`src/rtl/dmem_wait.sv`:
```
// dmem_wait: single-port data memory with a fixed response latency.
//
// A request is captured while the FSM is idle or in its response cycle. The
// FSM then waits WAIT_CYCLES cycles and raises ready for exactly one cycle.
// Reads load rd on the edge that enters the response cycle. Writes are
// byte-masked and committed on the edge that leaves the response cycle.
// Misaligned or out-of-range accesses report err with ready, write nothing
// and return rd = 0. Memory contents are not touched by reset.
//
// Ports:
//   clk    - clock, all state changes on the rising edge
//   reset  - asynchronous active-low reset
//   req    - access request (sampled only in idle or in the response cycle)
//   we     - 1 = write, 0 = read (captured with req)
//   a      - byte address (captured with req)
//   wd     - write data (captured with req)
//   be     - write byte enables (captured with req)
//   rd     - registered read data
//   ready  - one-cycle response pulse
//   err    - error flag, meaningful only while ready = 1
//   stall  - req & ~ready, freezes the pipeline memory stage
module dmem_wait #(
  parameter int unsigned DATA_W      = 32,
  parameter int unsigned ADDR_W      = 32,
  parameter int unsigned DEPTH       = 64,
  parameter int unsigned WAIT_CYCLES = 2
) (
  input  logic                clk,
  input  logic                reset,
  input  logic                req,
  input  logic                we,
  input  logic [ADDR_W-1:0]   a,
  input  logic [DATA_W-1:0]   wd,
  input  logic [DATA_W/8-1:0] be,
  output logic [DATA_W-1:0]   rd,
  output logic                ready,
  output logic                err,
  output logic                stall
);

  localparam int unsigned BeW   = DATA_W / 8;
  localparam int unsigned IdxW  = ADDR_W - 2;
  localparam int unsigned MemAw = (DEPTH > 1) ? $clog2(DEPTH) : 1;

  // Word-index bound; assumes DEPTH is representable in ADDR_W-2 bits.
  localparam logic [IdxW-1:0] DepthIdx = IdxW'(DEPTH);
  localparam logic [3:0]      WaitInit = 4'(WAIT_CYCLES);

  typedef enum logic [1:0] {
    StIdle = 2'd0,
    StWait = 2'd1,
    StResp = 2'd2
  } state_t;

  // ---------------------------------------------------------------------------
  // State
  // ---------------------------------------------------------------------------
  state_t            r_state;
  logic [3:0]        r_cnt;
  logic              r_we;
  logic [ADDR_W-1:0] r_a;
  logic [DATA_W-1:0] r_wd;
  logic [BeW-1:0]    r_be;
  logic [DATA_W-1:0] r_rd;
  logic              r_ready;
  logic              r_err;

  logic [DATA_W-1:0] r_mem [DEPTH];

  // ---------------------------------------------------------------------------
  // Combinational helpers
  // ---------------------------------------------------------------------------
  logic              w_cap;
  logic              w_enter_resp;
  logic              w_acc_we;
  logic [ADDR_W-1:0] w_acc_a;
  logic [IdxW-1:0]   w_acc_idx;
  logic              w_acc_err;
  logic              w_wr_en;
  logic [MemAw-1:0]  w_wr_idx;
  logic [DATA_W-1:0] w_rdata;

  // A request is accepted only while idle or in the response cycle.
  assign w_cap = req & ((r_state == StIdle) | (r_state == StResp));

  // Entering the response cycle: either directly on capture (no wait states)
  // or after the last wait cycle.
  assign w_enter_resp = (w_cap & (WAIT_CYCLES == 0)) |
                        ((r_state == StWait) & (r_cnt == 4'd1));

  // With no wait states the response is produced on the capture edge, so the
  // access fields come straight from the ports; otherwise from the capture regs.
  assign w_acc_we  = w_cap ? we : r_we;
  assign w_acc_a   = w_cap ? a  : r_a;
  assign w_acc_idx = w_acc_a[ADDR_W-1:2];
  assign w_acc_err = (w_acc_a[1:0] != 2'b00) | (w_acc_idx >= DepthIdx);

  // The pending write commits on the edge leaving the response cycle.
  assign w_wr_en  = (r_state == StResp) & r_we & ~r_err;
  assign w_wr_idx = r_a[MemAw+1:2];

  // Read data with bypass of the write committing on this same edge; only
  // reachable with zero wait states and a back-to-back read of that word.
  always_comb begin
    w_rdata = r_mem[w_acc_idx[MemAw-1:0]];
    if (w_wr_en && (r_a[ADDR_W-1:2] == w_acc_idx)) begin
      for (int unsigned b = 0; b < BeW; b++) begin
        if (r_be[b]) begin
          w_rdata[8*b +: 8] = r_wd[8*b +: 8];
        end
      end
    end
  end

  // ---------------------------------------------------------------------------
  // FSM with registered outputs
  // ---------------------------------------------------------------------------
  always_ff @(posedge clk or negedge reset) begin
    if (!reset) begin
      r_state <= StIdle;
      r_cnt   <= 4'd0;
      r_we    <= 1'b0;
      r_a     <= '0;
      r_wd    <= '0;
      r_be    <= '0;
      r_rd    <= '0;
      r_ready <= 1'b0;
      r_err   <= 1'b0;
    end else begin
      r_ready <= w_enter_resp;
      r_err   <= w_enter_resp & w_acc_err;

      if (w_enter_resp) begin
        if (w_acc_err) begin
          r_rd <= '0;
        end else if (!w_acc_we) begin
          r_rd <= w_rdata;
        end
      end

      if (w_cap) begin
        r_we  <= we;
        r_a   <= a;
        r_wd  <= wd;
        r_be  <= be;
        if (WAIT_CYCLES == 0) begin
          r_cnt   <= 4'd0;
          r_state <= StResp;
        end else begin
          r_cnt   <= WaitInit;
          r_state <= StWait;
        end
      end else if (r_state == StWait) begin
        r_cnt <= r_cnt - 4'd1;
        if (r_cnt == 4'd1) begin
          r_state <= StResp;
        end
      end else begin
        // Response cycle without a new request, idle, or an unused encoding.
        r_state <= StIdle;
      end
    end
  end

  // ---------------------------------------------------------------------------
  // Storage (no reset: contents survive reset)
  // ---------------------------------------------------------------------------
  always_ff @(posedge clk) begin
    if (w_wr_en) begin
      for (int unsigned b = 0; b < BeW; b++) begin
        if (r_be[b]) begin
          r_mem[w_wr_idx][8*b +: 8] <= r_wd[8*b +: 8];
        end
      end
    end
  end

  // ---------------------------------------------------------------------------
  // Outputs
  // ---------------------------------------------------------------------------
  assign rd    = r_rd;
  assign ready = r_ready;
  assign err   = r_err;
  assign stall = req & ~r_ready;

endmodule

```
`config.mk`:
```
export PLATFORM = asap7
export DESIGN_NAME = dmem_wait
export DESIGN_NICKNAME = d
export VERILOG_FILES = /design/src/rtl/dmem_wait.sv
export SDC_FILE = /design/constraint.sdc
export NUM_CORES = 2
export LEC_CHECK = 0
export ABC_AREA = 1
export BUFFER_PORTS_ARGS = -buffer_cell BUFx4_ASAP7_75t_R
export CORE_ASPECT_RATIO = 0.75
export CORE_MARGIN = 1
export CORE_UTILIZATION = 40
export CORNER = TC
export CTS_BUF_LIST = BUFx16f_ASAP7_75t_R
export DETAILED_ROUTE_END_ITERATION = 12
export MAX_ROUTING_LAYER = M5
export PLACE_DENSITY = 0.62
export REMOVE_ABC_BUFFERS = 1
export SLEW_MARGIN = 20
export SYNTH_ARGS = -nofsm -noshare
export SYNTH_HDL_FRONTEND = slang
export SYNTH_SLANG_ARGS = --single-unit
export TNS_END_PERCENT = 10
```
`constraint.sdc`:
```
# times in ps, capacitances in fF
create_clock -name clk -period 405 [get_ports clk]
set_input_delay 60.75 -clock clk [delete_from_list [all_inputs] [get_ports clk]]
set_output_delay 60.75 -clock clk [all_outputs]
set_load 2 [all_outputs]
```
`asap7_excerpts/config.mk`:
```
# Excerpt of asap7/config.mk
# A value set with ?= is a default, which the design's own settings replace.
export DONT_USE_CELLS          = *x1p*_ASAP7* *xp*_ASAP7*
export DONT_USE_CELLS          += SDF* ICG*
export IO_PLACER_H             ?= M4
export IO_PLACER_V             ?= M5
export PLACE_DENSITY ?= 0.60
export MIN_ROUTING_LAYER       ?= M2
export MIN_CLK_ROUTING_LAYER   ?= M4
export MAX_ROUTING_LAYER       ?= M7
```
`asap7_excerpts/tech.lef`:
```
# Excerpt of asap7/lef/asap7_tech_1x_201209.lef
LAYER M2
  TYPE ROUTING ;
  DIRECTION HORIZONTAL ;
  WIDTH 0.018 ;
  PITCH 0.045 0.036 ;
END M2
LAYER M3
  TYPE ROUTING ;
  DIRECTION VERTICAL ;
  PITCH 0.036 ;
  WIDTH 0.018 ;
END M3
LAYER M4
  TYPE ROUTING ;
  DIRECTION HORIZONTAL ;
  PITCH 0.048 ;
  WIDTH 0.024 ;
END M4
LAYER M5
  TYPE ROUTING ;
  DIRECTION VERTICAL ;
  PITCH 0.048 ;
  WIDTH 0.024 ;
END M5
LAYER M6
  TYPE ROUTING ;
  DIRECTION HORIZONTAL ;
  PITCH 0.064 ;
  WIDTH 0.032 ;
END M6
LAYER M7
  TYPE ROUTING ;
  DIRECTION VERTICAL ;
  PITCH 0.064 ;
  WIDTH 0.032 ;
  TYPE ROUTING ;
  DIRECTION VERTICAL ;
END M7
# Excerpt of asap7/lef/asap7sc7p5t_28_R_1x_220121a.lef
SITE asap7sc7p5t
  CLASS CORE ;
  SIZE 0.054 BY 0.270 ;
END asap7sc7p5t
```
`asap7_excerpts/setRC.tcl`:
```
# Excerpt of asap7/setRC.tcl
# kohm/um and fF/um, for estimates until the routed wires are extracted.
set_layer_rc -layer M2 -resistance 4.62311E-02 -capacitance 1.84542E-01
set_layer_rc -layer M3 -resistance 3.63251E-02 -capacitance 1.53955E-01
set_layer_rc -layer M4 -resistance 2.03083E-02 -capacitance 1.89434E-01
set_layer_rc -layer M5 -resistance 1.93005E-02 -capacitance 1.71593E-01
set_layer_rc -layer M6 -resistance 1.18619E-02 -capacitance 1.76146E-01
set_layer_rc -layer M7 -resistance 1.25311E-02 -capacitance 1.47030E-01
set_wire_rc -signal -resistance 3.23151E-02 -capacitance 1.73323E-01
set_wire_rc -clock -resistance 5.13971E-02 -capacitance 1.44549E-01
```
`asap7_excerpts/cells.lib`:
```
/* An excerpt, not the whole library; the values are those that the flow read. It holds, for a
   selection of cell families, the type with the most total area after synthesis. It also covers
   part of the worst setup path after synthesis. Delay tables are given for some arcs of that path,
   cut to the rows and columns near its slews and loads. Units and nominal conditions, the same in
   each file, are given once. Everything else is left out. */
/* asap7/lib/NLDM/asap7sc7p5t_AO_RVT_TT_nldm_211120.lib.gz */
library (asap7sc7p5t_AO_RVT_TT_nldm_211120) {
  delay_model : table_lookup;
  capacitive_load_unit (1,ff);
  leakage_power_unit : "1pW";
  time_unit : "1ps";
  voltage_unit : "1V";
  nom_temperature : 25;
  nom_voltage : 0.7;
  operating_conditions (PVT_0P7V_25C) {
    process : 1;
    temperature : 25;
    voltage : 0.7;
  }
  lu_table_template (delay_template_7x7_x1) {
    variable_1 : input_net_transition;
    variable_2 : total_output_net_capacitance;
  }
  cell (AO21x1_ASAP7_75t_R) {
    area : 0.08748;
    leakage_power () {
      value : 121.333;
    }
    pin (Y) {
      direction : output;
      function : "(A1 * A2) + (B)";
      max_capacitance : 46.08;
    }
    pin (A1) {
      direction : input;
      capacitance : 0.556025;
    }
    pin (A2) {
      direction : input;
      capacitance : 0.57002;
    }
    pin (B) {
      direction : input;
      capacitance : 0.570737;
    }
  }
  cell (AOI21x1_ASAP7_75t_R) {
    area : 0.11664;
    pin (Y) {
      direction : output;
      function : "(!A1 * !B) + (!A2 * !B)";
      max_capacitance : 23.04;
      timing () {
        related_pin : "A1";
        timing_sense : negative_unate;
        timing_type : combinational;
        cell_rise (delay_template_7x7_x1) {
          index_1 ("5, 10, 20, 40");
          index_2 ("0.36, 0.72, 1.44");
          values ( \
            "8.22399, 9.76198, 12.7172", \
            "9.4793, 11.0027, 13.9756", \
            "11.3523, 13.1862, 16.4899", \
            "14.0244, 16.2676, 20.1967" \
          );
        }
      }
    }
    pin (A1) {
      direction : input;
      capacitance : 1.11252;
    }
    pin (A2) {
      direction : input;
      capacitance : 0.963289;
    }
    pin (B) {
      direction : input;
      capacitance : 1.13437;
    }
  }
}
/* asap7/lib/NLDM/asap7sc7p5t_INVBUF_RVT_TT_nldm_220122.lib.gz */
library (asap7sc7p5t_INVBUF_RVT_TT_nldm_211120) {
  lu_table_template (delay_template_7x7_x1) {
    variable_1 : input_net_transition;
    variable_2 : total_output_net_capacitance;
  }
  cell (BUFx6f_ASAP7_75t_R) {
    area : 0.1458;
    pin (Y) {
      direction : output;
      function : "A";
      max_capacitance : 184.32;
      timing () {
        related_pin : "A";
        timing_sense : positive_unate;
        timing_type : combinational;
        cell_fall (delay_template_7x7_x1) {
          index_1 ("5, 10, 20");
          index_2 ("2.88, 5.76");
          values ( \
            "15.8558, 18.1043", \
            "17.6858, 19.9362", \
            "21.2604, 23.4789" \
          );
        }
      }
    }
    pin (A) {
      direction : input;
      capacitance : 1.20287;
    }
  }
}
/* asap7/lib/NLDM/asap7sc7p5t_OA_RVT_TT_nldm_211120.lib.gz */
library (asap7sc7p5t_OA_RVT_TT_nldm_211120) {
  lu_table_template (delay_template_7x7_x1) {
    variable_1 : input_net_transition;
    variable_2 : total_output_net_capacitance;
  }
  cell (OAI21x1_ASAP7_75t_R) {
    area : 0.11664;
    pin (Y) {
      direction : output;
      function : "(!A1 * !A2) + (!B)";
      max_capacitance : 46.08;
      timing () {
        related_pin : "A2";
        timing_sense : negative_unate;
        timing_type : combinational;
        cell_fall (delay_template_7x7_x1) {
          index_1 ("10, 20, 40");
          index_2 ("0.72, 1.44, 2.88, 5.76");
          values ( \
            "9.15038, 11.2579, 15.4091, 23.6117", \
            "11.1191, 13.4981, 17.8524, 26.0543", \
            "14.0621, 16.9359, 21.9755, 30.9006" \
          );
        }
      }
    }
    pin (A1) {
      direction : input;
      capacitance : 1.1124;
    }
    pin (A2) {
      direction : input;
      capacitance : 0.952497;
    }
    pin (B) {
      direction : input;
      capacitance : 1.25069;
    }
  }
}
/* asap7/lib/NLDM/asap7sc7p5t_SEQ_RVT_TT_nldm_220123.lib */
library (asap7sc7p5t_SEQ_RVT_TT_nldm_220123) {
  cell (DFFHQNx1_ASAP7_75t_R) {
    area : 0.2916;
    leakage_power () {
      value : 229.737;
    }
    pin (QN) {
      direction : output;
      function : "IQN";
      max_capacitance : 46.08;
    }
    pin (CLK) {
      direction : input;
      capacitance : 0.474736;
    }
    pin (D) {
      direction : input;
      capacitance : 0.558822;
    }
    ff (IQN,IQNN) {
      clocked_on : "CLK";
      next_state : "!D";
    }
  }
}
/* asap7/lib/NLDM/asap7sc7p5t_SIMPLE_RVT_TT_nldm_211120.lib.gz */
library (asap7sc7p5t_SIMPLE_RVT_TT_nldm_211120) {
  lu_table_template (delay_template_7x7_x1) {
    variable_1 : input_net_transition;
    variable_2 : total_output_net_capacitance;
  }
  cell (NAND2x1_ASAP7_75t_R) {
    area : 0.08748;
    pin (Y) {
      direction : output;
      function : "(!A) + (!B)";
      max_capacitance : 46.08;
      timing () {
        related_pin : "B";
        timing_sense : negative_unate;
        timing_type : combinational;
        cell_rise (delay_template_7x7_x1) {
          index_1 ("10, 20");
          index_2 ("0.72, 1.44");
          values ( \
            "10.162, 13.1686", \
            "13.3084, 16.7799" \
          );
        }
      }
    }
    pin (A) {
      direction : input;
      capacitance : 0.990183;
    }
    pin (B) {
      direction : input;
      capacitance : 0.990331;
    }
  }
  cell (NOR2x1_ASAP7_75t_R) {
    area : 0.08748;
    leakage_power () {
      value : 82.0628;
    }
    pin (Y) {
      direction : output;
      function : "(!A * !B)";
      max_capacitance : 46.08;
    }
    pin (A) {
      direction : input;
      capacitance : 1.00136;
    }
    pin (B) {
      direction : input;
      capacitance : 1.01718;
    }
  }
}
```
* The excerpt's cells in the synthesized netlist
** Cells by type
- DFFHQNx1 :: number 2048, area of all instances 597.197 um2
- AO21x1 :: number 2887, area of all instances 252.555 um2
- NOR2x1 :: number 2258, area of all instances 197.530 um2
- AOI21x1 :: number 1553, area of all instances 181.142 um2
- OAI21x1 :: number 1076, area of all instances 125.505 um2
- NAND2x1 :: number 638, area of all instances 55.812 um2
- BUFx6f :: number 15, area of all instances 2.187 um2
- types not in the excerpt (26) :: number 2471, area of all instances 216.994 um2
- total :: number 12946, area of all instances 1628.921 um2

* Slew, load and delay along the worst setup path after synthesis
No wires, ideal clock.
** Start of the path
- Kind :: input -> register
- Input arrival :: 60.8 ps
** Arcs
- BUFx6f :: arc A->Y, transitions fall->fall, slew at the input 0.0 ps, load 5.66 fF, arc delay 16.2 ps
- BUFx4f :: arc A->Y, transitions fall->fall, slew at the input 11.1 ps, load 8.47 fF, arc delay 25.2 ps
- AOI21x1 :: arc A1->Y, transitions fall->rise, slew at the input 18.8 ps, load 1.19 fF, arc delay 15.1 ps
- INVx2 :: arc A->Y, transitions rise->fall, slew at the input 20.0 ps, load 3.20 fF, arc delay 13.5 ps
- BUFx3 :: arc A->Y, transitions fall->fall, slew at the input 15.0 ps, load 5.91 fF, arc delay 26.3 ps
- BUFx3 :: arc A->Y, transitions fall->fall, slew at the input 17.9 ps, load 5.53 fF, arc delay 26.9 ps
- BUFx2 :: arc A->Y, transitions fall->fall, slew at the input 17.1 ps, load 9.62 fF, arc delay 37.5 ps
- AOI21x1 :: arc A2->Y, transitions fall->rise, slew at the input 36.3 ps, load 1.11 fF, arc delay 19.0 ps
- OAI21x1 :: arc A1->Y, transitions rise->fall, slew at the input 21.9 ps, load 0.96 fF, arc delay 11.6 ps
- AOI21x1 :: arc A2->Y, transitions fall->rise, slew at the input 20.8 ps, load 1.11 fF, arc delay 15.9 ps
- OAI21x1 :: arc A1->Y, transitions rise->fall, slew at the input 21.0 ps, load 1.11 fF, arc delay 12.0 ps
- AOI21x1 :: arc A1->Y, transitions fall->rise, slew at the input 22.1 ps, load 0.96 fF, arc delay 14.7 ps
- NOR2x1 :: arc A->Y, transitions rise->fall, slew at the input 22.8 ps, load 0.99 fF, arc delay 15.4 ps
- NAND2x1 :: arc B->Y, transitions fall->rise, slew at the input 15.3 ps, load 0.95 fF, arc delay 12.9 ps
- OAI21x1 :: arc A2->Y, transitions rise->fall, slew at the input 23.1 ps, load 2.04 fF, arc delay 15.9 ps
- NAND2x2 :: arc B->Y, transitions fall->rise, slew at the input 25.0 ps, load 0.56 fF, arc delay 12.3 ps
** At the end point
- Arrival time :: 351.0 ps
- Data required time :: 383.9 ps
- Path slack :: 33.0 ps

==> results.json <==
{
  "nNetsFinal": 13400,
  "critical_path.startpoint": "r_state[0]$_DFFE_PN0P_",
  "syn_area_mm2": 0.00163,
  "sequential_cell_area_um2": 639,
  "multi_input_area_um2": 863,
  "leakagePower_uw": 1.65,
  "gpl.final_weighted_congestion": 0.659,
  "synth.avg_cell_area_um2": 0.126,
  "irDropWorstVdd_uv": 6390,
  "timing.final.hold_violations": 0,
  "drc": 0,
  "run_status": "complete, but fails checks",
  "achievable-frequency_ghz": 2.15,
  "detailed_place_hpwl_um": 31400,
  "rr_startpoint": "r_state[0]$_DFFE_PN0P_",
  "std_cell_rows": 204,
  "worst_slew_margin_rel_pct": 24.7,
  "vias": 117000,
  "final.setup.worst_slack_ps": -59.7,
  "critical_path_peak_fanout": 25,
  "clock_tree_from_tritoncts": "built",
  "path_clk_slew_ps": 19,
  "detail_route.first_pass.iterations": 4,
  "tightestPinTransition_ps": 241,
  "yosysWarningCount": 1,
  "initial_core_util_pct": 40.2,
  "synth_sequential_area_ratio_pct": 39.2,
  "cp-end-kind": "flip-flop",
  "nFillCells": 20000,
  "die_w_um": 75.7,
  "finish.cell_count_without_fillers": 14000,
  "ios": 107,
  "clock-sinks": 2157,
  "drt_wl_total_um": 45000,
  "die_h_um": 57.3,
  "htreeDepth": 3,
  "power_density_mw_per_mm2": 15200,
  "report.final.slew_viol_count": 0,
  "cts_max_path_buffers": 3,
  "drv.max_cap_violation_count": 0,
  "dominantRegCellSynth": "DFFHQNx1_ASAP7_75t_R",
  "min_from": "wd[12]",
  "cts-root-buf": "BUFx16f_ASAP7_75t_R",
  "grt.overflow.total": 0,
  "drt-initial-drc-count": 2513,
  "core_area_mm2": 0.00406,
  "track_usage_pct": 15.7,
  "critPathRequiredTime_ps": 482,
  "asyncSetResetFlopFracSynth_pct": 5.05,
  "die_area_mm2": 0.00433,
  "grt_setup_unrepaired": "true",
  "finClkSkew_ps": 20.8,
  "synthCells": 12900,
  "regToRegSetupSlack_ps": -60,
  "ant_nets": 0,
  "grt_pass1_vias": 96700,
  "cts_made_buffers": 109,
  "port-buffer-count": 106,
  "timing_worst_setup_path_type": "reg2reg",
  "min_path_type": "in2reg",
  "placement.cell_area_mm2": 0.00169,
  "violated_checks": "negative setup slack",
  "dp_cells": 13600,
  "arrival_worst_endpoint_ps": 542,
  "grt_pass1_wl_um": 64000,
  "antenna_cells": 0,
  "area_delta_synth_final_pct": 8.17,
  "startpoint_type": "flip-flop",
  "total_non_filler_cell_area_in_the_finished_layout_mm2": 0.00176,
  "min_period_ps": 465,
  "insertion_delay_ps": 113,
  "setup_viol": 84,
  "grt_start_max_net_pins": 57,
  "netlist-cell-type-count": 33,
  "proportion_of_layout_cells_with_a_drive_suffix_above_1_pct": 14.0,
  "post_drt_wl_per_cell_um": 3.20,
  "yosys_register_bits": 2157,
  "via_per_inst": 8.35,
  "post-route-period-util_pct": 115
}
==> Yosys cell counts (32+ instances only) <==
cell,n,area [um^2]
DFFHQNx1_ASAP7_75t_R,2048,597
OA21x2_ASAP7_75t_R,177,18.1
DFFASRHQNx1_ASAP7_75t_R,109,41.3
BUFx2_ASAP7_75t_R,1001,73.0
AND3x1_ASAP7_75t_R,73,6.39
BUFx3_ASAP7_75t_R,156,13.6
NOR2x1_ASAP7_75t_R,2258,198
NAND3x1_ASAP7_75t_R,32,5.13
AOI21x1_ASAP7_75t_R,1553,181
INVx1_ASAP7_75t_R,706,30.9
AO21x1_ASAP7_75t_R,2887,253
NAND2x1_ASAP7_75t_R,638,55.8
OR3x1_ASAP7_75t_R,68,5.95
OAI21x1_ASAP7_75t_R,1076,126
==> cell families (layout without fill, tap and decap cells) <==
logic type	Yosys count	in the layout	synth area share, %
AOI/OAI and AO/OA	5696	5696	35.5
buffers and inverters	1945	2314	7.86
and+or+nand+nor	3147	3147	17.5
other	1	109	0.00269
DFF	2157	2157	39.2
==> sequential cells by signal, summed over array words and instances (netlist names) <==
signal,count
r_mem,2048
r_cnt,4
r_a,32
r_wd,32
rd,32
r_we,1
err,1
r_be,4
ready,1
r_state,2
==> final timing paths <==
kind | cells past startpoint | end
max | 14 | rd[22]$_DFFE_PN0P_
min | 5 | r_wd[12]$_DFFE_PN0P_
min in group asynchronous | 5 | r_a[11]$_DFF_PN0_
min reg2reg | 1 | r_cnt[2]$_DFFE_PN0P_
max reg2reg | 14 | rd[22]$_DFFE_PN0P_
max in group asynchronous | 5 | r_wd[14]$_DFFE_PN0P_
==> cell usage in the layout (no fill, tap or decap), types with 3 or more instances in the layout <==
| cell type | Yosys | routed |
|---|---|---|
| OAI21x1_ASAP7_75t_R | 1076 | 1076 |
| BUFx6f_ASAP7_75t_R | 15 | 431 |
| BUFx12f_ASAP7_75t_R | 7 | 41 |
| INVx6_ASAP7_75t_R | 0 | 3 |
| BUFx16f_ASAP7_75t_R | 0 | 125 |
| NAND3x2_ASAP7_75t_R | 22 | 23 |
| DFFHQNx1_ASAP7_75t_R | 2048 | 2048 |
| BUFx24_ASAP7_75t_R | 0 | 7 |
| OR4x1_ASAP7_75t_R | 5 | 5 |
| BUFx3_ASAP7_75t_R | 156 | 599 |
| OR3x1_ASAP7_75t_R | 68 | 68 |
| NOR2x1_ASAP7_75t_R | 2258 | 2256 |
| INVx5_ASAP7_75t_R | 0 | 6 |
| BUFx4f_ASAP7_75t_R | 7 | 36 |
| BUFx4_ASAP7_75t_R | 21 | 107 |
| INVx3_ASAP7_75t_R | 2 | 20 |
| BUFx10_ASAP7_75t_R | 0 | 19 |
| TIEHIx1_ASAP7_75t_R | 1 | 109 |
| DFFASRHQNx1_ASAP7_75t_R | 109 | 109 |
| NOR2x2_ASAP7_75t_R | 9 | 11 |
| AO21x1_ASAP7_75t_R | 2887 | 2885 |
| INVx4_ASAP7_75t_R | 0 | 6 |
| BUFx2_ASAP7_75t_R | 1001 | 153 |
| AND2x2_ASAP7_75t_R | 10 | 10 |
| AND3x1_ASAP7_75t_R | 73 | 73 |
| OA21x2_ASAP7_75t_R | 177 | 177 |
| INVx8_ASAP7_75t_R | 0 | 3 |
| INVx2_ASAP7_75t_R | 3 | 62 |
| NAND3x1_ASAP7_75t_R | 32 | 31 |
| INVx1_ASAP7_75t_R | 706 | 690 |
| AOI21x1_ASAP7_75t_R | 1553 | 1553 |
| NAND2x1_ASAP7_75t_R | 638 | 632 |
| NAND2x2_ASAP7_75t_R | 28 | 34 |
==> timing repair <==
action / CTS / global route
cloned: 4 / 5
pin swaps: 12 / 2
setup endpoints to repair: 549 / 830
setup buffers: 16 / 10
endpoints found under the hold margin: 107 / 0
hold buffers: 154 / 0
==> per-layer routing <==
metal / vias to the layer above / wire (um) / global-route usage (%)
M7: - / 0 / -
M6: 0 / 0 / -
M5: 0 / 689 / 1.25
M4: 426 / 5200 / 3.64
M3: 6377 / 20100 / 22.4
M2: 66900 / 18900 / 31.7
M1: 43500 / - / -
==> cell type report <==
type	instances	area share, %
timing repair buffer	1400	9.13
sequential	2157	36.2
inverter	711	1.81
clock inverter	82	0.354
tap	614	1.02
tie	109	0.271
clock buffer	121	2.20
multi-input combinational	8843	49.0
==> critical path: stages, from the launching register on <==
cell and delay [ps]:
DFFASRHQNx1_ASAP7_75t_R 61, BUFx3_ASAP7_75t_R 28, NAND2x2_ASAP7_75t_R 18, BUFx6f_ASAP7_75t_R 28, NAND2x2_ASAP7_75t_R 26, BUFx10_ASAP7_75t_R 38
BUFx12f_ASAP7_75t_R 40, AO21x1_ASAP7_75t_R 33, AOI21x1_ASAP7_75t_R 15, OAI21x1_ASAP7_75t_R 13, AOI21x1_ASAP7_75t_R 21, OAI21x1_ASAP7_75t_R 16
NAND3x1_ASAP7_75t_R 24, OAI21x1_ASAP7_75t_R 17, NAND2x2_ASAP7_75t_R 12
==> through the flow <==
stage	power [uW]	setup WS, ps	util (%)	TNS (ps)	hold slack (ps)
after detailed placement	22100	-54.9	41.7	-1747	61.2
after global routing	27500	-61.4	43.4	-3007	18.7
after CTS	26600	-38.8	43.3	-1160	0.192
final	26800	-59.7	43.4	-1533	30.7
after global placement	22100	-54.7	41.7	-1656	60.9
after floorplan	16900	-3849	-	-557723	39.6
==> power breakdown <==
part	internal [uW]	switching [uW]
Sequential	6660	238
Combinational	5660	9780
Clock	2120	2320
Total	14400	12300
Note: power is estimated with default switching activity, not from simulation.
